## config.mk

```make
export PLATFORM = asap7
export DESIGN_NAME = switch_debounce_flat
export DESIGN_NICKNAME = d
export VERILOG_FILES = /design/src/rtl/switch_debounce_pkg.sv /design/src/rtl/switch_debounce_if.sv /design/src/rtl/switch_debounce_bit.sv /design/src/rtl/switch_debounce.sv /design/src/flat_wrapper.sv
export SDC_FILE = /design/constraint.sdc
export NUM_CORES = 1
export LEC_CHECK = 0
export BUFFER_PORTS_ARGS = -buffer_cell BUFx2_ASAP7_75t_R
export CELL_PAD_IN_SITES_DETAIL_PLACEMENT = 2
export CELL_PAD_IN_SITES_GLOBAL_PLACEMENT = 2
export CORE_AREA = 2 2 28.5 28.7
export CORNER = BC
export DETAILED_ROUTE_END_ITERATION = 8
export DIE_AREA = 0 0 30.5 30.7
export PLACE_DENSITY_LB_ADDON = 0.1
export SYNTH_ARGS = -nofsm -noshare
export SYNTH_HDL_FRONTEND = slang
export SYNTH_SLANG_ARGS = --single-unit
```

## constraint.sdc

```tcl
# times in ps, capacitances in fF
create_clock -name switclk -period 814 [get_ports switclk]
set_clock_uncertainty 20 [all_clocks]
set_input_delay 81.4 -clock switclk [delete_from_list [all_inputs] [get_ports switclk]]
set_output_delay 81.4 -clock switclk [all_outputs]
set_load 1 [all_outputs]
```

## src/rtl/switch_debounce_pkg.sv

```systemverilog
// Shared constants and types for the board-switch debouncer.
package switch_debounce_pkg;
  localparam int SW_WIDTH                 = 16;
  localparam int SW_STABLE_CYCLES_DEFAULT = 1000000;
  localparam int SW_STABLE_CYCLES_SIM     = 4;

  // Per-bit edge event raised one cycle after the accepted level moves.
  typedef struct packed {
    logic rise;
    logic fall;
  } sw_edge_t;

  // Counter width: holds 0..n-1 without wrapping.
  function automatic int cnt_w(input int n);
    return (n <= 2) ? 1 : $clog2(n);
  endfunction
endpackage

```

## src/rtl/switch_debounce_if.sv

```systemverilog
// Switch bundle between board pins, the debouncer and the switch read port.
interface switch_debounce_if
  import switch_debounce_pkg::*;
#(
  parameter int WIDTH = SW_WIDTH
);
  logic [WIDTH-1:0] sw_raw;
  logic [WIDTH-1:0] sw_stable;
  logic [WIDTH-1:0] sw_rise;
  logic [WIDTH-1:0] sw_fall;
  logic             sw_changed;

  modport master (
    input  sw_raw,
    output sw_stable, sw_rise, sw_fall, sw_changed
  );

  modport slave (
    output sw_raw,
    input  sw_stable, sw_rise, sw_fall, sw_changed
  );
endinterface

```

## src/rtl/switch_debounce_bit.sv

```systemverilog
// One switch bit: 2-flop synchroniser, stability counter, accepted level, edge flags.
module debounce_bit
  import switch_debounce_pkg::*;
#(
  parameter int STABLE_CYCLES = SW_STABLE_CYCLES_DEFAULT
) (
  input  logic     switclk,
  input  logic     switrst,
  input  logic     raw_i,
  output logic     stable_o,
  output sw_edge_t evt_o,
  output logic     chg_o
);
  localparam int            CW      = cnt_w(STABLE_CYCLES);
  localparam logic [CW-1:0] CNT_MAX = CW'(STABLE_CYCLES - 1);

  logic          sync1_q, sync2_q;
  logic          stable_q, stable_d;
  logic          stable_dly_q;
  logic [CW-1:0] cnt_q, cnt_d;
  sw_edge_t      evt_q;

  // Any cycle where sync2 matches the accepted level restarts the count.
  always_comb begin
    cnt_d    = '0;
    stable_d = stable_q;
    if (sync2_q != stable_q) begin
      if (cnt_q == CNT_MAX) stable_d = sync2_q;
      else                  cnt_d    = cnt_q + CW'(1);
    end
  end

  always_ff @(posedge switclk or posedge switrst) begin
    if (switrst) begin
      sync1_q      <= 1'b0;
      sync2_q      <= 1'b0;
      cnt_q        <= '0;
      stable_q     <= 1'b0;
      stable_dly_q <= 1'b0;
      evt_q        <= '0;
    end else begin
      sync1_q      <= raw_i;
      sync2_q      <= sync1_q;
      cnt_q        <= cnt_d;
      stable_q     <= stable_d;
      stable_dly_q <= stable_q;
      evt_q.rise   <= stable_q & ~stable_dly_q;
      evt_q.fall   <= ~stable_q & stable_dly_q;
    end
  end

  assign stable_o = stable_q;
  assign evt_o    = evt_q;
  // Pre-register change term so the top's sw_changed lines up with rise/fall.
  assign chg_o    = stable_q ^ stable_dly_q;
endmodule

```

## src/rtl/switch_debounce.sv

```systemverilog
// Debounces WIDTH board switches; one debounce_bit per switch plus a shared change flag.
module switch_debounce
  import switch_debounce_pkg::*;
#(
  parameter int WIDTH         = SW_WIDTH,
  parameter int STABLE_CYCLES = SW_STABLE_CYCLES_DEFAULT
) (
  input  logic             switclk,
  input  logic             switrst,
  switch_debounce_if.master sw
);
  logic [WIDTH-1:0] stable, rise, fall, chg;
  sw_edge_t [WIDTH-1:0] evt;
  logic changed_q;

  for (genvar i = 0; i < WIDTH; i++) begin : g_bit
    debounce_bit #(.STABLE_CYCLES(STABLE_CYCLES)) u_bit (
      .switclk  (switclk),
      .switrst  (switrst),
      .raw_i    (sw.sw_raw[i]),
      .stable_o (stable[i]),
      .evt_o    (evt[i]),
      .chg_o    (chg[i])
    );
    assign rise[i] = evt[i].rise;
    assign fall[i] = evt[i].fall;
  end

  always_ff @(posedge switclk or posedge switrst) begin
    if (switrst) changed_q <= 1'b0;
    else         changed_q <= |chg;
  end

  assign sw.sw_stable  = stable;
  assign sw.sw_rise    = rise;
  assign sw.sw_fall    = fall;
  assign sw.sw_changed = changed_q;
endmodule

```

## src/flat_wrapper.sv

```systemverilog
// flat-port wrapper written by rule: the top's interface ports become plain ports
module switch_debounce_flat import switch_debounce_pkg::*;
#(
  parameter int WIDTH         = SW_WIDTH,
  parameter int STABLE_CYCLES = SW_STABLE_CYCLES_DEFAULT
)
  (switclk, switrst, sw_sw_raw, sw_sw_stable, sw_sw_rise, sw_sw_fall, sw_sw_changed);
  switch_debounce_if #(.WIDTH(WIDTH)) sw_i ();
  input  logic switclk;
  input  logic switrst;
  input wire logic [$bits(sw_i.sw_raw)-1:0] sw_sw_raw;
  output wire logic [$bits(sw_i.sw_stable)-1:0] sw_sw_stable;
  output wire logic [$bits(sw_i.sw_rise)-1:0] sw_sw_rise;
  output wire logic [$bits(sw_i.sw_fall)-1:0] sw_sw_fall;
  output wire logic [$bits(sw_i.sw_changed)-1:0] sw_sw_changed;
  assign sw_i.sw_raw = sw_sw_raw;
  assign sw_sw_stable = sw_i.sw_stable;
  assign sw_sw_rise = sw_i.sw_rise;
  assign sw_sw_fall = sw_i.sw_fall;
  assign sw_sw_changed = sw_i.sw_changed;
  switch_debounce #(.WIDTH(WIDTH), .STABLE_CYCLES(STABLE_CYCLES)) u_core (.switclk(switclk), .switrst(switrst), .sw(sw_i));
endmodule
```

## asap7_excerpts/config.mk

```make
# Excerpt of asap7/config.mk
# A value set with ?= is a default, which the design's own settings replace.
export DONT_USE_CELLS          = *x1p*_ASAP7* *xp*_ASAP7*
export DONT_USE_CELLS          += SDF* ICG*
export PLACE_DENSITY ?= 0.60
export MIN_ROUTING_LAYER       ?= M2
export MIN_CLK_ROUTING_LAYER   ?= M4
export MAX_ROUTING_LAYER       ?= M7
```

## asap7_excerpts/tech.lef

```lef
# Excerpt of asap7/lef/asap7_tech_1x_201209.lef
LAYER M2
  TYPE ROUTING ;
  DIRECTION HORIZONTAL ;
  WIDTH 0.018 ;
  PITCH 0.045 0.036 ;
END M2
LAYER M3
  TYPE ROUTING ;
  DIRECTION VERTICAL ;
  PITCH 0.036 ;
  WIDTH 0.018 ;
END M3
LAYER M4
  TYPE ROUTING ;
  DIRECTION HORIZONTAL ;
  PITCH 0.048 ;
  WIDTH 0.024 ;
END M4
LAYER M5
  TYPE ROUTING ;
  DIRECTION VERTICAL ;
  PITCH 0.048 ;
  WIDTH 0.024 ;
END M5
LAYER M6
  TYPE ROUTING ;
  DIRECTION HORIZONTAL ;
  PITCH 0.064 ;
  WIDTH 0.032 ;
END M6
LAYER M7
  TYPE ROUTING ;
  DIRECTION VERTICAL ;
  PITCH 0.064 ;
  WIDTH 0.032 ;
  TYPE ROUTING ;
  DIRECTION VERTICAL ;
END M7
# Excerpt of asap7/lef/asap7sc7p5t_28_R_1x_220121a.lef
SITE asap7sc7p5t
  CLASS CORE ;
  SIZE 0.054 BY 0.270 ;
END asap7sc7p5t
```

## asap7_excerpts/setRC.tcl

```tcl
# Excerpt of asap7/setRC.tcl
# Resistance in kohm and capacitance in fF, per um of wire. Final timing uses extracted values instead.
set_layer_rc -layer M2 -resistance 4.62311E-02 -capacitance 1.84542E-01
set_layer_rc -layer M3 -resistance 3.63251E-02 -capacitance 1.53955E-01
set_layer_rc -layer M4 -resistance 2.03083E-02 -capacitance 1.89434E-01
set_layer_rc -layer M5 -resistance 1.93005E-02 -capacitance 1.71593E-01
set_layer_rc -layer M6 -resistance 1.18619E-02 -capacitance 1.76146E-01
set_layer_rc -layer M7 -resistance 1.25311E-02 -capacitance 1.47030E-01
set_wire_rc -signal -resistance 3.23151E-02 -capacitance 1.73323E-01
set_wire_rc -clock -resistance 5.13971E-02 -capacitance 1.44549E-01
```

## asap7_excerpts/cells.lib

```liberty
/* Parts of the Liberty data used for synthesis and timing (excerpt, values as in the source).
   Cells: for some kinds of gate, the type with the most total area after synthesis (run 1). Some
   cells of the worst setup path after layout (run 1) are included. Delay tables are given for some
   arcs of that path. Further tables are examples, with their first few index points only. All files
   have the units and conditions of the first. Everything else is left out. */
/* asap7/lib/NLDM/asap7sc7p5t_SIMPLE_RVT_FF_nldm_211120.lib.gz */
library (asap7sc7p5t_SIMPLE_RVT_FF_nldm_250407) {
  delay_model : table_lookup;
  capacitive_load_unit (1,ff);
  leakage_power_unit : "1pW";
  time_unit : "1ps";
  voltage_unit : "1V";
  nom_temperature : 0;
  nom_voltage : 0.77;
  operating_conditions (FF_0.77_0) {
    process : 1;
    temperature : 0;
    voltage : 0.77;
  }
  lu_table_template (delay_template_7x7) {
    variable_1 : input_net_transition;
    variable_2 : total_output_net_capacitance;
  }
  power_lut_template (power_template_7x7) {
    variable_1 : input_transition_time;
    variable_2 : total_output_net_capacitance;
  }
  cell (AND2x4_ASAP7_75t_R) {
    area : 0.1458;
    pin (Y) {
      direction : output;
      function : "(A * B)";
      timing () {
        related_pin : "B";
        timing_sense : positive_unate;
        timing_type : combinational;
        cell_rise (delay_template_7x7) {
          index_1 ("5, 10, 20, 40, 80, 160, 320");
          index_2 ("2.88, 5.76, 11.52, 23.04, 46.08, 92.16, 184.32");
          values ( \
            "14.0492, 16.5452, 20.8609, 28.7808, 44.1583, 74.7182, 135.736", \
            "15.5063, 17.9984, 22.314, 30.2444, 45.6274, 76.1916, 137.231", \
            "18.0845, 20.5913, 24.9055, 32.8447, 48.2361, 78.8027, 139.829", \
            "21.4356, 23.9774, 28.3677, 36.4382, 51.8432, 82.4045, 143.436", \
            "25.8018, 28.368, 32.7724, 40.7737, 56.2754, 86.9663, 148", \
            "31.0228, 33.8, 38.2879, 46.2863, 61.7711, 92.3017, 153.415", \
            "36.722, 39.8837, 44.7788, 52.8986, 68.2832, 98.8478, 159.849" \
          );
        }
      }
    }
    pin (A) {
      direction : input;
      capacitance : 1.12829;
      rise_capacitance : 1.12829;
      fall_capacitance : 1.10568;
    }
    pin (B) {
      direction : input;
      capacitance : 1.0873;
      rise_capacitance : 1.08537;
      fall_capacitance : 1.0873;
    }
  }
  cell (AND3x1_ASAP7_75t_R) {
    area : 0.08748;
    cell_leakage_power : 64.4823;
    leakage_power () {
      value : 64.4823;
    }
    pin (Y) {
      direction : output;
      function : "(A * B * C)";
      internal_power () {
        related_pin : "C";
        rise_power (power_template_7x7) {
          index_1 ("5, 10");
          index_2 ("0.72, 1.44");
          values ( \
            "0.362125, 0.371959", \
            "0.351447, 0.361175" \
          );
        }
      }
    }
    pin (A) {
      direction : input;
      capacitance : 0.653322;
      rise_capacitance : 0.652422;
      fall_capacitance : 0.653322;
    }
    pin (B) {
      direction : input;
      capacitance : 0.612447;
      rise_capacitance : 0.612447;
      fall_capacitance : 0.601276;
    }
    pin (C) {
      direction : input;
      capacitance : 0.645417;
      rise_capacitance : 0.645417;
      fall_capacitance : 0.633478;
    }
  }
  cell (NAND2x1_ASAP7_75t_R) {
    area : 0.08748;
    cell_leakage_power : 73.0228;
    leakage_power () {
      value : 73.0228;
    }
    pin (Y) {
      direction : output;
      function : "(!A) + (!B)";
    }
    pin (A) {
      direction : input;
      capacitance : 1.07898;
      rise_capacitance : 1.07898;
      fall_capacitance : 1.04531;
    }
    pin (B) {
      direction : input;
      capacitance : 1.08055;
      rise_capacitance : 1.07894;
      fall_capacitance : 1.08055;
    }
  }
  cell (OR3x1_ASAP7_75t_R) {
    area : 0.08748;
    cell_leakage_power : 72.8067;
    leakage_power () {
      value : 72.8067;
    }
    pin (Y) {
      direction : output;
      function : "(A) + (B) + (C)";
    }
    pin (A) {
      direction : input;
      capacitance : 0.653695;
      rise_capacitance : 0.653695;
      fall_capacitance : 0.652467;
    }
    pin (B) {
      direction : input;
      capacitance : 0.613187;
      rise_capacitance : 0.60146;
      fall_capacitance : 0.613187;
    }
    pin (C) {
      direction : input;
      capacitance : 0.646268;
      rise_capacitance : 0.633163;
      fall_capacitance : 0.646268;
    }
  }
  cell (OR5x1_ASAP7_75t_R) {
    area : 0.11664;
    pin (Y) {
      direction : output;
      function : "(A) + (B) + (C) + (D) + (E)";
      timing () {
        related_pin : "A";
        timing_sense : positive_unate;
        timing_type : combinational;
        cell_fall (delay_template_7x7) {
          index_1 ("5, 10, 20, 40, 80, 160, 320");
          index_2 ("0.72, 1.44, 2.88, 5.76, 11.52, 23.04, 46.08");
          values ( \
            "24.8194, 27.9999, 33.1568, 41.6579, 56.3827, 83.6684, 137.092", \
            "25.8202, 29.002, 34.1527, 42.6577, 57.3906, 84.6676, 138.089", \
            "28.3299, 31.511, 36.6507, 45.1517, 59.8698, 87.1713, 140.596", \
            "33.325, 36.5633, 41.723, 50.2192, 64.9971, 92.2677, 145.692", \
            "40.8286, 43.9722, 49.1674, 57.8134, 72.8704, 100.342, 153.745", \
            "52.126, 55.4229, 60.6812, 69.2225, 84.1494, 111.89, 165.642", \
            "69.5679, 73.1669, 78.7508, 87.554, 102.501, 129.991, 183.79" \
          );
        }
      }
    }
    pin (A) {
      direction : input;
      capacitance : 0.56734;
      rise_capacitance : 0.56734;
      fall_capacitance : 0.565436;
    }
    pin (B) {
      direction : input;
      capacitance : 0.522478;
      rise_capacitance : 0.511084;
      fall_capacitance : 0.522478;
    }
    pin (C) {
      direction : input;
      capacitance : 0.520474;
      rise_capacitance : 0.508527;
      fall_capacitance : 0.520474;
    }
    pin (D) {
      direction : input;
      capacitance : 0.52088;
      rise_capacitance : 0.508005;
      fall_capacitance : 0.52088;
    }
    pin (E) {
      direction : input;
      capacitance : 0.561649;
      rise_capacitance : 0.547954;
      fall_capacitance : 0.561649;
    }
  }
}
/* asap7/lib/NLDM/asap7sc7p5t_SEQ_RVT_FF_nldm_220123.lib */
library (asap7sc7p5t_SEQ_RVT_FF_nldm_220123) {
  power_lut_template (passive_power_template_7x1) {
    variable_1 : input_transition_time;
  }
  cell (DFFASRHQNx1_ASAP7_75t_R) {
    area : 0.37908;
    leakage_power () {
      value : 190.671;
    }
    pin (QN) {
      direction : output;
      function : "IQN";
    }
    pin (CLK) {
      direction : input;
      capacitance : 0.503152;
      rise_capacitance : 0.503152;
      fall_capacitance : 0.502958;
      internal_power () {
        when : "(!D * !RESETN * !SETN * !QN)";
        rise_power (passive_power_template_7x1) {
          index_1 ("5, 10");
          values ( \
            "0.3345, 0.32966" \
          );
        }
      }
    }
    pin (D) {
      direction : input;
      capacitance : 0.623429;
      rise_capacitance : 0.623429;
      fall_capacitance : 0.620511;
    }
    pin (RESETN) {
      direction : input;
      capacitance : 0.802909;
      rise_capacitance : 0.802909;
      fall_capacitance : 0.800303;
    }
    pin (SETN) {
      direction : input;
      capacitance : 1.16446;
      rise_capacitance : 1.16211;
      fall_capacitance : 1.16446;
    }
    ff (IQN,IQNN) {
      clear : "!SETN";
      clocked_on : "CLK";
      next_state : "!D";
      preset : "!RESETN";
    }
  }
}
```

# The excerpt's cells in the synthesized netlist (run 1)
# cell_type count total_area_um2
set synth_cell_usage {}
lappend synth_cell_usage {DFFASRHQNx1 417 158.076}
lappend synth_cell_usage {AND3x1 229 20.033}
lappend synth_cell_usage {NAND2x1 202 17.671}
lappend synth_cell_usage {OR3x1 124 10.848}
lappend synth_cell_usage {OR5x1 31 3.616}
lappend synth_cell_usage {AND2x4 1 0.146}
lappend synth_cell_usage {{other types (22)} 718 66.951}
lappend synth_cell_usage {total 1722 277.341}

# Slew, load and delay along the final worst setup path (run 1)
# Loads are pin plus wire capacitance. Wire resistance can move a delay away from a plain table lookup.
dict set report layout_launch {
  path_kind {register to register}
  launch_clock_arrival_ps 70.7
}
# cell_type pins edge_in_out input_wire_delay_ps in_slew_ps fanout output_load_fF cell_delay_ps
set layout_path_arcs {}
lappend layout_path_arcs {DFFASRHQNx1 CLK->QN rise->fall 0.0 13.9 5 4.55 54.6}
lappend layout_path_arcs {OR5x1 A->Y fall->fall 0.5 37.1 7 6.28 50.5}
lappend layout_path_arcs {OR5x1 D->Y fall->fall 0.7 40.7 10 8.84 60.6}
lappend layout_path_arcs {OR4x1 D->Y fall->fall 1.6 54.7 3 2.97 39.3}
lappend layout_path_arcs {XOR2x2 B->Y fall->rise 0.2 22.3 1 1.36 28.7}
lappend layout_path_arcs {AND2x4 B->Y rise->rise 0.2 9.1 1 0.95 13.5}
dict set report layout_capture {
  arrival_ps 321.3
  required_ps 852.9
  slack_ps 531.6
}

==> metrics.md, run 1 <==
| Metric | Value |
|---|---|
| Avg Inst Size Synth | `0.161 um^2` |
| Top Ports | `67` |
| Reg-to-reg slack, setup | `532 ps` |
| Hold path start | `sw_sw_raw[5]` |
| Status | `complete, no violations` |
| Post-CTS Resized | `0` |
| Vias in the first global route | `approximately 17k` |
| Worst path required time | `853 ps` |
| Share of cells above drive strength 1 | `0.185` |
| FFs w/ async S/R, synth | `1.00` |
| Fin util | `0.451` |
| Cells after synthesis | `1722` |
| Startpoint types | `register` |
| Fin crit share | `0.347` |
| Core area | `approximately 700 um^2` |
| Setup TNS | `0 ps` |
| 1st-iter DRT viols | `~430` |
| Seq. cell area | `158 um^2` |
| Die W | `between 30 and 40 um` |
| Hold path endpoint | `u_core.g_bit[5].u_bit.sync1_q$_DFF_PP0_` |
| Final Critical Period | `282 ps` |
| Cell Area, Synth | `approximately 280 um^2` |
| GP Congestion | `0.539` |
| Die footprint | `936 um^2` |
| Routed Antenna Nets | `0` |
| Cells after DPL | `2404` |
| Worst Hold Class | `primary input to register` |
| Drt drc | `0` |
| Critical path class | `register to register` |
| Slew at the pin with the worst max-slew slack | `248 ps` |
| Reg2Reg Depth | `5` |
| Clock tree buffer depth | `3` |
| Port bufs | `66` |
| Syn. warnings | `1` |
| Worst Path Arrival | `321 ps` |
| Setup slack after layout | `532 ps` |
| Sequential-to-total area share from yosys stat | `0.570` |
| Post-route cell area | `315 um^2` |
| CTS tree | `built` |
| Post-layout nets | `2233` |
| Post-synthesis cell type count | `28` |
| Post-CTS setup repair buffer count | `0` |
| CTS Buf Count | `23` |
| CTS Sinks | `about 420` |
| Most instantiated library cell after synthesis | `DFFASRHQNx1` |
| Final hold slack | `around 8.1 ps` |
| Final setup viols | `0` |
| Pre-CTS WS | `~530 ps` |
| Hold Buf Count CTS | `32` |
| Crit Reg-Reg Startpoint | `u_core.g_bit[5].u_bit.cnt_q[0]$_DFF_PP0_` |
| Largest net degree at the start of global routing | `139` |
| Placed wire-length estimate | `3680 um` |
| Commonest cells in the netlist | `DFFASRHQNx1 (417), AND3x1 (229), NAND2x1 (202), INVx1 (132), OR3x1 (124)` |
| Top cell type's share of synthesized area | `0.570` |
| Total power | `between 1 and 1.5 mW` |
| RSZ-0062 raised after global routing | `no` |
| Root buf cell | `BUFx8` |
| M3 WL | `roughly 2700 um` |
| Clock Latency Late Sink | `72 ps` |
| DP Area | `between 300 and 400 um^2` |
| Worst hold stages | `3` |
| Slew Limit Headroom | `0.226` |
| Detailed Route WL | `5210 um` |
| M2 wire length | `2230 um` |
| First-pass GRT wire length | `8520 um` |
| LEAKAGE | `135 nW` |
| Max_cap viols | `0` |
| Total track usage | `0.0660` |
| Area of the multi-input gates | `110 um^2` |
| FP Rows | `just under 100` |
| Die height | `about 31 um` |
| Crit. End Element | `register` |
| Post-route non-filler standard cell count | `2475` |
| Worst VDD drop | `1990 uV` |
| CTS clock-pin slew for the worst setup and hold paths | `19 ps` |
| # diodes | `0` |
| Final hold violations | `0` |
| Final Slew Violations | `0` |
| Vias per cell | `6.88` |
| Filler cell count | `4241` |
| Via count | `17.0k` |
| Crit-path max FO | `10` |
| Power per cell area | `3480 nW/um^2` |
| Ys flop type | `DFFASRHQNx1` |
| Area delta synth->final | `13.7%` |
| #FFs+latches synth | `~420` |
| Most area-consuming cells after synthesis | `DFFASRHQNx1 (57%), AND3x1 (7.2%), NAND2x1 (6.4%), OR3x1 (3.9%), XOR2x2 (3.7%)` |
| Largest area contributor in the synthesized netlist | `DFFASRHQNx1` |
| Starting Density | `0.397` |
| M4 wire len | `193 um` |
| H-tree lvl count | `1` |
| 1st-pass router iterations | `3` |
| Total congestion overflow | `0` |
| Post-DR wirelength/cell | `2.10 um` |
| R2R Path End | `u_core.g_bit[5].u_bit.cnt_q[17]$_DFF_PP0_` |
| Fmax achieved | `3540 MHz` |
## logic make-up after synthesis
group | Yosys count | synth area share
other cells | 1 | 0.000158
buf+inv | 182 | 0.0343
compound gates | 94 | 0.0387
xor+xnor | 78 | 0.0452
simple gates | 950 | 0.312
flops | 417 | 0.570
## area by class of cell
| class | count | area share |
|---|---|---|
| clock buffer | 30 | 0.0258 |
| clock inverter | 9 | 0.00217 |
| inverter | 132 | 0.0185 |
| multi-input combinational | 1122 | 0.348 |
| sequential | 417 | 0.501 |
| tap | 246 | 0.0227 |
| tie | 417 | 0.0578 |
| timing repair buffer | 102 | 0.0239 |
## flip-flops by register name, summed over array words and instances, names as in the netlist
register	cells
u_core.sw.sw_changed	1
u_core.g_bit.u_bit.sync1_q	16
u_core.g_bit.u_bit.cnt_q	320
u_core.g_bit.u_bit.stable_o	16
u_core.g_bit.u_bit.sync2_q	16
u_core.g_bit.u_bit.stable_dly_q	16
u_core.g_bit.u_bit.evt_o	32
## worst max-delay path, stage by stage (launching register included)
cell and delay [ps]:
DFFASRHQNx1 55, OR5x1 50, OR5x1 61, OR4x1 39, XOR2x2 29, AND2x4 14
## layout by cell type, fill, tap and decap left out, types with 64 or more instances in the layout
cell	instances
DFFASRHQNx1	417
TIEHIx1	417
AND3x1	229
NAND2x1	202
INVx1	131
OR3x1	124
BUFx2	100
AND2x2	97
OR4x1	92
OR2x2	70
XOR2x2	64
## routing by layer
metal | track usage | share of wire | vias up
M1 | - | - | 6394
M2 | 0.159 | 0.43 | 10200
M3 | 0.142 | 0.52 | 400
M4 | 0.00955 | 0.037 | 64
M5 | 0.00873 | 0.015 | 0
M6 | 0 | 0 | 0
M7 | 0 | 0 | -
## worst max-delay path by stage
stage                                                endpoint                                     start  depth (start not counted)  slack [ps]
finish              u_core.g_bit[5].u_bit.cnt_q[17]$_DFF_PP0_  u_core.g_bit[5].u_bit.cnt_q[0]$_DFF_PP0_                          5         532
CTS                 u_core.g_bit[5].u_bit.cnt_q[17]$_DFF_PP0_  u_core.g_bit[5].u_bit.cnt_q[0]$_DFF_PP0_                          5         532
detailed placement  u_core.g_bit[5].u_bit.cnt_q[17]$_DFF_PP0_  u_core.g_bit[5].u_bit.cnt_q[0]$_DFF_PP0_                          5         534
global route        u_core.g_bit[5].u_bit.cnt_q[17]$_DFF_PP0_  u_core.g_bit[5].u_bit.cnt_q[0]$_DFF_PP0_                          5         524
global placement    u_core.g_bit[5].u_bit.cnt_q[17]$_DFF_PP0_  u_core.g_bit[5].u_bit.cnt_q[0]$_DFF_PP0_                          5         537
floorplan            u_core.g_bit[0].u_bit.cnt_q[0]$_DFF_PP0_                                   switrst                          1         315
## where the power goes
part           switching [mW]  total, mW  internal [mW]
combinational          0.0513     0.0740         0.0226
clock                   0.272      0.559          0.287
sequential             0.0124      0.467          0.454
total                   0.336       1.10          0.763
(Power assumes the default switching activity.)
==> run 2, diff against run 1 <==
--- a/config.mk
+++ b/config.mk
@@ -5,13 +5,14 @@
 export SDC_FILE = /design/constraint.sdc
 export NUM_CORES = 1
 export LEC_CHECK = 0
+export ABC_AREA = 1
 export BUFFER_PORTS_ARGS = -buffer_cell BUFx2_ASAP7_75t_R
 export CELL_PAD_IN_SITES_DETAIL_PLACEMENT = 2
 export CELL_PAD_IN_SITES_GLOBAL_PLACEMENT = 2
-export CORE_AREA = 2 2 28.5 28.7
+export CORE_AREA = 2 2 30.3 30.5
 export CORNER = BC
 export DETAILED_ROUTE_END_ITERATION = 8
-export DIE_AREA = 0 0 30.5 30.7
+export DIE_AREA = 0 0 32.3 32.5
 export PLACE_DENSITY_LB_ADDON = 0.1
 export SYNTH_ARGS = -nofsm -noshare
 export SYNTH_HDL_FRONTEND = slang
==> constraint.sdc (replaced) <==
# times in ps, capacitances in fF
create_clock -name switclk -period 270 [get_ports switclk]
set_clock_uncertainty 20 [all_clocks]
set_input_delay 27 -clock switclk [delete_from_list [all_inputs] [get_ports switclk]]
set_output_delay 27 -clock switclk [all_outputs]
set_load 1 [all_outputs]
==> metrics.md, run 2 <==
| Metric | Value |
|---|---|
| Die W | `between 30 and 40 um` |
| Avg Inst Size Synth | `0.140 um^2` |
| Vias per cell | `6.51` |
| Cells after synthesis | `around 2.5k` |
| Top cell type's share of synthesized area | `0.453` |
| Share of cells above drive strength 1 | `0.167` |
| Core area | `793 um^2` |
| Via count | `between 20k and 25k` |
| Slowest cell on crit path | `DFFASRHQNx1` |
| Post-route cell area | `397 um^2` |
| 1st-iter DRT viols | `approximately 500` |
| # diodes | `0` |
| Max reg flops | `between 300 and 400` |
| Max_cap viols | `0` |
| First-pass GRT wire length | `11300 um` |
| Top Ports | `67` |
| Startpoint types | `register` |
| RSZ-0062 raised after global routing | `no` |
| Port bufs | `between 60 and 70` |
| Final Slew Violations | `0` |
| Largest net degree at the start of global routing | `64` |
| Post-synthesis cell type count | `25` |
| Worst setup endpoint | `u_core.g_bit[9].u_bit.cnt_q[14]$_DFF_PP0_` |
| Final Critical Period | `221 ps` |
| Starting Density | `0.440` |
| M2 wire length | `2790 um` |
| Post-layout nets | `3117` |
| Crit path launch | `u_core.g_bit[9].u_bit.stable_o$_DFFE_PP0P_` |
| Area delta synth->final | `13.9%` |
| Slowest stage delay, CP | `53 ps` |
| Fin crit share | `0.817` |
| Cells after DPL | `3217` |
| #FFs+latches synth | `417` |
| Crit path buf inv count | `1` |
| Ys flop type | `DFFASRHQNx1` |
| Cell Area, Synth | `about 350 um^2` |
| DP Area | `about 380 um^2` |
| Syn. warnings | `1` |
| Crit. End Element | `register` |
| Crit-path cells | `XNOR2x2 -> INVx1 -> OAI21x1 -> AOI21x1` |
| Routed Antenna Nets | `0` |
| Root buf cell | `BUFx8` |
| Commonest cells in the netlist | `DFFASRHQNx1 (417), NOR2x1 (406), INVx1 (385), NAND2x1 (371), AND3x1 (144)` |
| Detailed Route WL | `6860 um` |
| Most instantiated library cell after synthesis | `DFFASRHQNx1` |
| Largest area contributor in the synthesized netlist | `DFFASRHQNx1` |
| Total track usage | `0.0783` |
| Crit-path max FO | `12` |
| Worst path depth | `4` |
| Setup slack after layout | `49.5 ps` |
| Pre-CTS WS | `55.6 ps` |
| Setup TNS | `0 ps` |
| Reg2Reg Depth | `4` |
| Final setup viols | `0` |
| Filler cell count | `5302` |
| LEAKAGE | `roughly 180 nW` |
| Most frequent cells in the layout | `DFFASRHQNx1 (417), TIEHIx1 (417), NOR2x1 (406)` |
| M3 WL | `3720 um` |
| Die height | `32.5 um` |
| Drt drc | `0` |
| Status | `complete, no violations` |
| Slew at the pin with the worst max-slew slack | `155 ps` |
| CTS Buf Count | `24` |
| Clock Latency Late Sink | `75 ps` |
| Max Used Layer | `M6` |
| CTS Sinks | `417` |
| FP Rows | `104` |
| Slew Limit Headroom | `0.515` |
| Post-DR wirelength/cell | `about 2.0 um` |
| Clock tree buffer depth | `3` |
| Sequential-to-total area share from yosys stat | `0.453` |
| Critical path class | `register to register` |
| Most area-consuming cells after synthesis | `DFFASRHQNx1 (45%), NOR2x1 (10%), NAND2x1 (9.3%), NAND3x1 (5.4%), INVx1 (4.8%)` |
| M4 wire len | `approximately 250 um` |
| Post-route non-filler standard cell count | `3377` |
| R2R Path End | `u_core.g_bit[9].u_bit.cnt_q[14]$_DFF_PP0_` |
| 1st-pass router iterations | `6` |
| Biggest register | `u_core.g_bit.u_bit.cnt_q` |
| Crit path max-delay family | `compound AO/OA/AOI/OAI gates` |
| Post-CTS Resized | `0` |
| H-tree lvl count | `1` |
| Worst VDD drop | `6660 uV` |
| Placed wire-length estimate | `between 5000 and 6000 um` |
| Final hold violations | `0` |
| CTS tree | `built` |
| FFs w/ async S/R, synth | `1.00` |
| Vias in the first global route | `22.5k` |
| Crit Reg-Reg Startpoint | `u_core.g_bit[9].u_bit.stable_o$_DFFE_PP0P_` |
| Worst path required time | `306 ps` |
| Power per cell area | `8930 nW/um^2` |
| Post-CTS setup repair buffer count | `0` |
| GP Congestion | `0.537` |
| Total congestion overflow | `0` |
| Worst Path Arrival | `about 260 ps` |
| CTS clock-pin slew for the worst setup and hold paths | `17 ps` |
| Worst Hold Class | `register to register` |
| Die footprint | `1050 um^2` |
| Reg-to-reg slack, setup | `a little under 50 ps` |
| Fmax achieved | `about 4500 MHz` |
-- run 2: worst min path at each step --
stage                                                  start                                        to  slack (ps)  depth (start not counted)
finish              u_core.g_bit[15].u_bit.sync1_q$_DFF_PP0_  u_core.g_bit[15].u_bit.sync2_q$_DFF_PP0_           5                          1
global placement                                sw_sw_raw[8]   u_core.g_bit[8].u_bit.sync1_q$_DFF_PP0_           8                          1
CTS                                            sw_sw_raw[12]  u_core.g_bit[12].u_bit.sync1_q$_DFF_PP0_           5                          8
global route        u_core.g_bit[15].u_bit.sync1_q$_DFF_PP0_  u_core.g_bit[15].u_bit.sync2_q$_DFF_PP0_           5                          1
detailed placement                             sw_sw_raw[12]  u_core.g_bit[12].u_bit.sync1_q$_DFF_PP0_           8                          1
floorplan                                       sw_sw_raw[0]   u_core.g_bit[0].u_bit.sync1_q$_DFF_PP0_          -3                          0
-- run 2: cell type report --
cell class	count	area, um^2	area share
Multi-Input combinational cell	1652	171	0.430
Timing Repair Buffer	194	14.8	0.0373
Clock inverter	8	0.714	0.00180
Sequential cell	417	158	0.398
Clock buffer	35	9.48	0.0239
Tie cell	417	18.2	0.0459
Tap cell	261	7.61	0.0192
Inverter	393	17.4	0.0438
-- run 2: cell families (layout without fill, tap and decap cells) --
| family | count (synthesis) | in the layout | synth area share |
|---|---|---|---|
| AOI/OAI and AO/OA | 315 | 315 | 0.0961 |
| other | 1 | 417 | 0.000125 |
| xor gates and xnor gates | 37 | 37 | 0.0170 |
| buffers and inverters | 426 | 630 | 0.0567 |
| and+or+nand+nor | 1300 | 1300 | 0.377 |
| DFF | 417 | 417 | 0.453 |
-- run 2: power breakdown --
group,switching (mW),internal [mW]
registers,0.0308,1.36
clock network,0.861,1.01
logic,0.198,0.0849
-- run 2: stage by stage --
step                hold slack (ps)  power (mW)  utilization
floorplan                     -2.97        1.63            -
global placement               8.14        1.67        0.477
detailed placement             8.18        1.67        0.477
CTS                            4.81        3.58        0.501
global route                   5.49        3.66        0.501
finish                         4.79        3.55        0.501
-- run 2: timing repair --
action,CTS,global route
endpoints found under the hold margin,425,0
endpoints found under the setup margin,0,0
hold buffers,117,0
-- run 2: metal layers --
layer,up-vias,track usage
M5,6,0.00864
M7,-,0
M3,481,0.177
M2,12900,0.180
M4,90,0.0106
M1,8544,-
M6,0,0
==> run 3, diff against run 2 <==
==> constraint.sdc (replaced) <==
# times in ps, capacitances in fF
create_clock -name switclk -period 227 [get_ports switclk]
set_clock_uncertainty 20 [all_clocks]
set_input_delay 22.7 -clock switclk [delete_from_list [all_inputs] [get_ports switclk]]
set_output_delay 22.7 -clock switclk [all_outputs]
set_load 1 [all_outputs]
==> metrics.md, run 3 (synthesis gave the netlist of run 2 again) <==
| Metric | Value |
|---|---|
| Die footprint | `1050 um^2` |
| Reg-to-reg slack, setup | `8 ps` |
| Post-route cell area | `402 um^2` |
| Final Slew Violations | `0` |
| Post-layout nets | `3164` |
| Worst VDD drop | `between 8000 and 9000 uV` |
| Post-CTS setup repair buffer count | `0` |
| Seq. cell area | `158 um^2` |
| Slew at the pin with the worst max-slew slack | `between 150 and 200 ps` |
| Cells after DPL | `3259` |
| Area delta synth->final | `15.3%` |
| # diodes | `0` |
| Largest net degree at the start of global routing | `57` |
| Max reg flops | `320` |
| Biggest register | `u_core.g_bit.u_bit.cnt_q` |
| Slew Limit Headroom | `0.442` |
| Starting Density | `0.440` |
| Status | `complete, no violations` |
| Crit Reg-Reg Startpoint | `u_core.g_bit[0].u_bit.cnt_q[0]$_DFF_PP0_` |
| H-tree lvl count | `1` |
| R2R Path End | `u_core.g_bit[0].u_bit.cnt_q[17]$_DFF_PP0_` |
| CTS Sinks | `roughly 420` |
| Crit-path max FO | `7` |
| CTS clock-pin slew for the worst setup and hold paths | `14 ps` |
| RSZ-0062 raised after global routing | `no` |
| Total congestion overflow | `0` |
| Share of cells above drive strength 1 | `0.180` |
| Root buf cell | `BUFx8` |
| Routed Antenna Nets | `0` |
| Fin crit share | `0.965` |
| First-pass GRT wire length | `roughly 12000 um` |
| Reg2Reg Depth | `6` |
| LEAKAGE | `around 180 nW` |
| Via count | `22.3k` |
| Vias in the first global route | `22.9k` |
| 1st-pass router iterations | `4` |
| Drt drc | `0` |
| Clock tree buffer depth | `3` |
| Core area | `793 um^2` |
| Fmax achieved | `around 4600 MHz` |
| Die height | `about 33 um` |
| Hold path start | `u_core.g_bit[11].u_bit.sync1_q$_DFF_PP0_` |
| Critical path class | `register to register` |
| Area of the multi-input gates | `around 170 um^2` |
| Crit. End Element | `register` |
| Worst hold stages | `1` |
| Final Critical Period | `between 200 and 250 ps` |
| Post-route non-filler standard cell count | `3425` |
| Final setup viols | `0` |
| Power per cell area | `10700 nW/um^2` |
| Port bufs | `66` |
| Startpoint types | `register` |
| Worst path required time | `262 ps` |
| Max_cap viols | `0` |
| Post-DR wirelength/cell | `2.07 um` |
| FP Rows | `104` |
| Final hold slack | `7.65 ps` |
| CTS Buf Count | `25` |
| DP Area | `383 um^2` |
| Setup TNS | `0 ps` |
| Worst Path Arrival | `approximately 250 ps` |
| 1st-iter DRT viols | `393` |
| CTS tree | `built` |
| Filler cell count | `5348` |
| Worst Hold Class | `register to register` |
| Detailed Route WL | `7100 um` |
| Placed wire-length estimate | `5090 um` |
| GP Congestion | `0.532` |
| Top Ports | `67` |
| Most frequent cells in the layout | `DFFASRHQNx1 (417), TIEHIx1 (417), NOR2x1 (406)` |
| Vias per cell | `6.50` |
| Clock Latency Late Sink | `between 70 and 80 ps` |
| Final hold violations | `0` |
| Die W | `32.3 um` |
| Hold path endpoint | `u_core.g_bit[11].u_bit.sync2_q$_DFF_PP0_` |
| Total track usage | `0.0811` |
-- run 3: cell count changes in the layout (fill, tap and decap cells not counted), moves of 3 or more --
cell,before,now
BUFx3,7,44
BUFx6f,3,8
INVx2,8,11
BUFx2,185,189
INVx1,384,381
BUFx8,5,9
-- run 3: final cells by class --
| type | instances | share of cell area |
|---|---|---|
| Clock buffer | 38 | 0.0247 |
| Clock inverter | 7 | 0.00174 |
| Inverter | 393 | 0.0434 |
| Multi-Input combinational cell | 1652 | 0.425 |
| Sequential cell | 417 | 0.393 |
| Tap cell | 261 | 0.0189 |
| Tie cell | 417 | 0.0454 |
| Timing Repair Buffer | 240 | 0.0475 |
-- run 3: through the flow --
stage	util	power (mW)	setup WS [ps]
detailed placement	0.482	2.00	14.6
finish	0.507	4.30	8.03
global route	0.507	4.45	0.467
CTS	0.507	4.33	2.78
floorplan	-	1.94	28.6
global placement	0.482	1.99	21.0
-- run 3: layer usage --
metal  routed length, um  vias to the layer above  global-route usage
M1                     -                     8639                   -
M2                  2810                    13100               0.181
M3                  3920                      472               0.188
M4                   282                       77              0.0115
M5                    85                        0             0.00841
M6                     0                        0                   0
M7                     0                        -                   0
-- run 3: where the power goes --
group / internal, mW / switching, mW
logic: 0.111 / 0.239
registers: 1.62 / 0.0374
clock network: 1.25 / 1.04
-- run 3: worst max path at each step --
stage	from	depth (start not counted)	endpoint
final	u_core.g_bit[0].u_bit.cnt_q[0]$_DFF_PP0_	6	u_core.g_bit[0].u_bit.cnt_q[17]$_DFF_PP0_
after floorplan	u_core.g_bit[15].u_bit.cnt_q[4]$_DFF_PP0_	6	u_core.g_bit[15].u_bit.cnt_q[13]$_DFF_PP0_
after CTS	u_core.g_bit[4].u_bit.stable_o$_DFFE_PP0P_	2	sw_sw_stable[4]
after global routing	u_core.g_bit[9].u_bit.stable_o$_DFFE_PP0P_	2	sw_sw_stable[9]
after detailed placement	u_core.g_bit[4].u_bit.cnt_q[0]$_DFF_PP0_	6	u_core.g_bit[4].u_bit.cnt_q[14]$_DFF_PP0_
after global placement	u_core.g_bit[15].u_bit.cnt_q[4]$_DFF_PP0_	6	u_core.g_bit[15].u_bit.cnt_q[13]$_DFF_PP0_
-- run 3: what timing repair did --
| action | 4_1_cts | 5_1_grt |
|---|---|---|
| hold buffers | 120 | 1 |
| hold endpoints to repair | 413 | 1 |
| gates resized for setup | 2 | 1 |
| setup endpoints to repair | 2 | 3 |
| pin swaps | 0 | 2 |
-- run 3: critical path: stages, from the launching register on --
cell	delay (ps)
DFFASRHQNx1	52
NOR2x2	20
NAND2x2	25
NOR2x2	14
NAND2x2	15
OAI21x1	29
AOI21x1	16
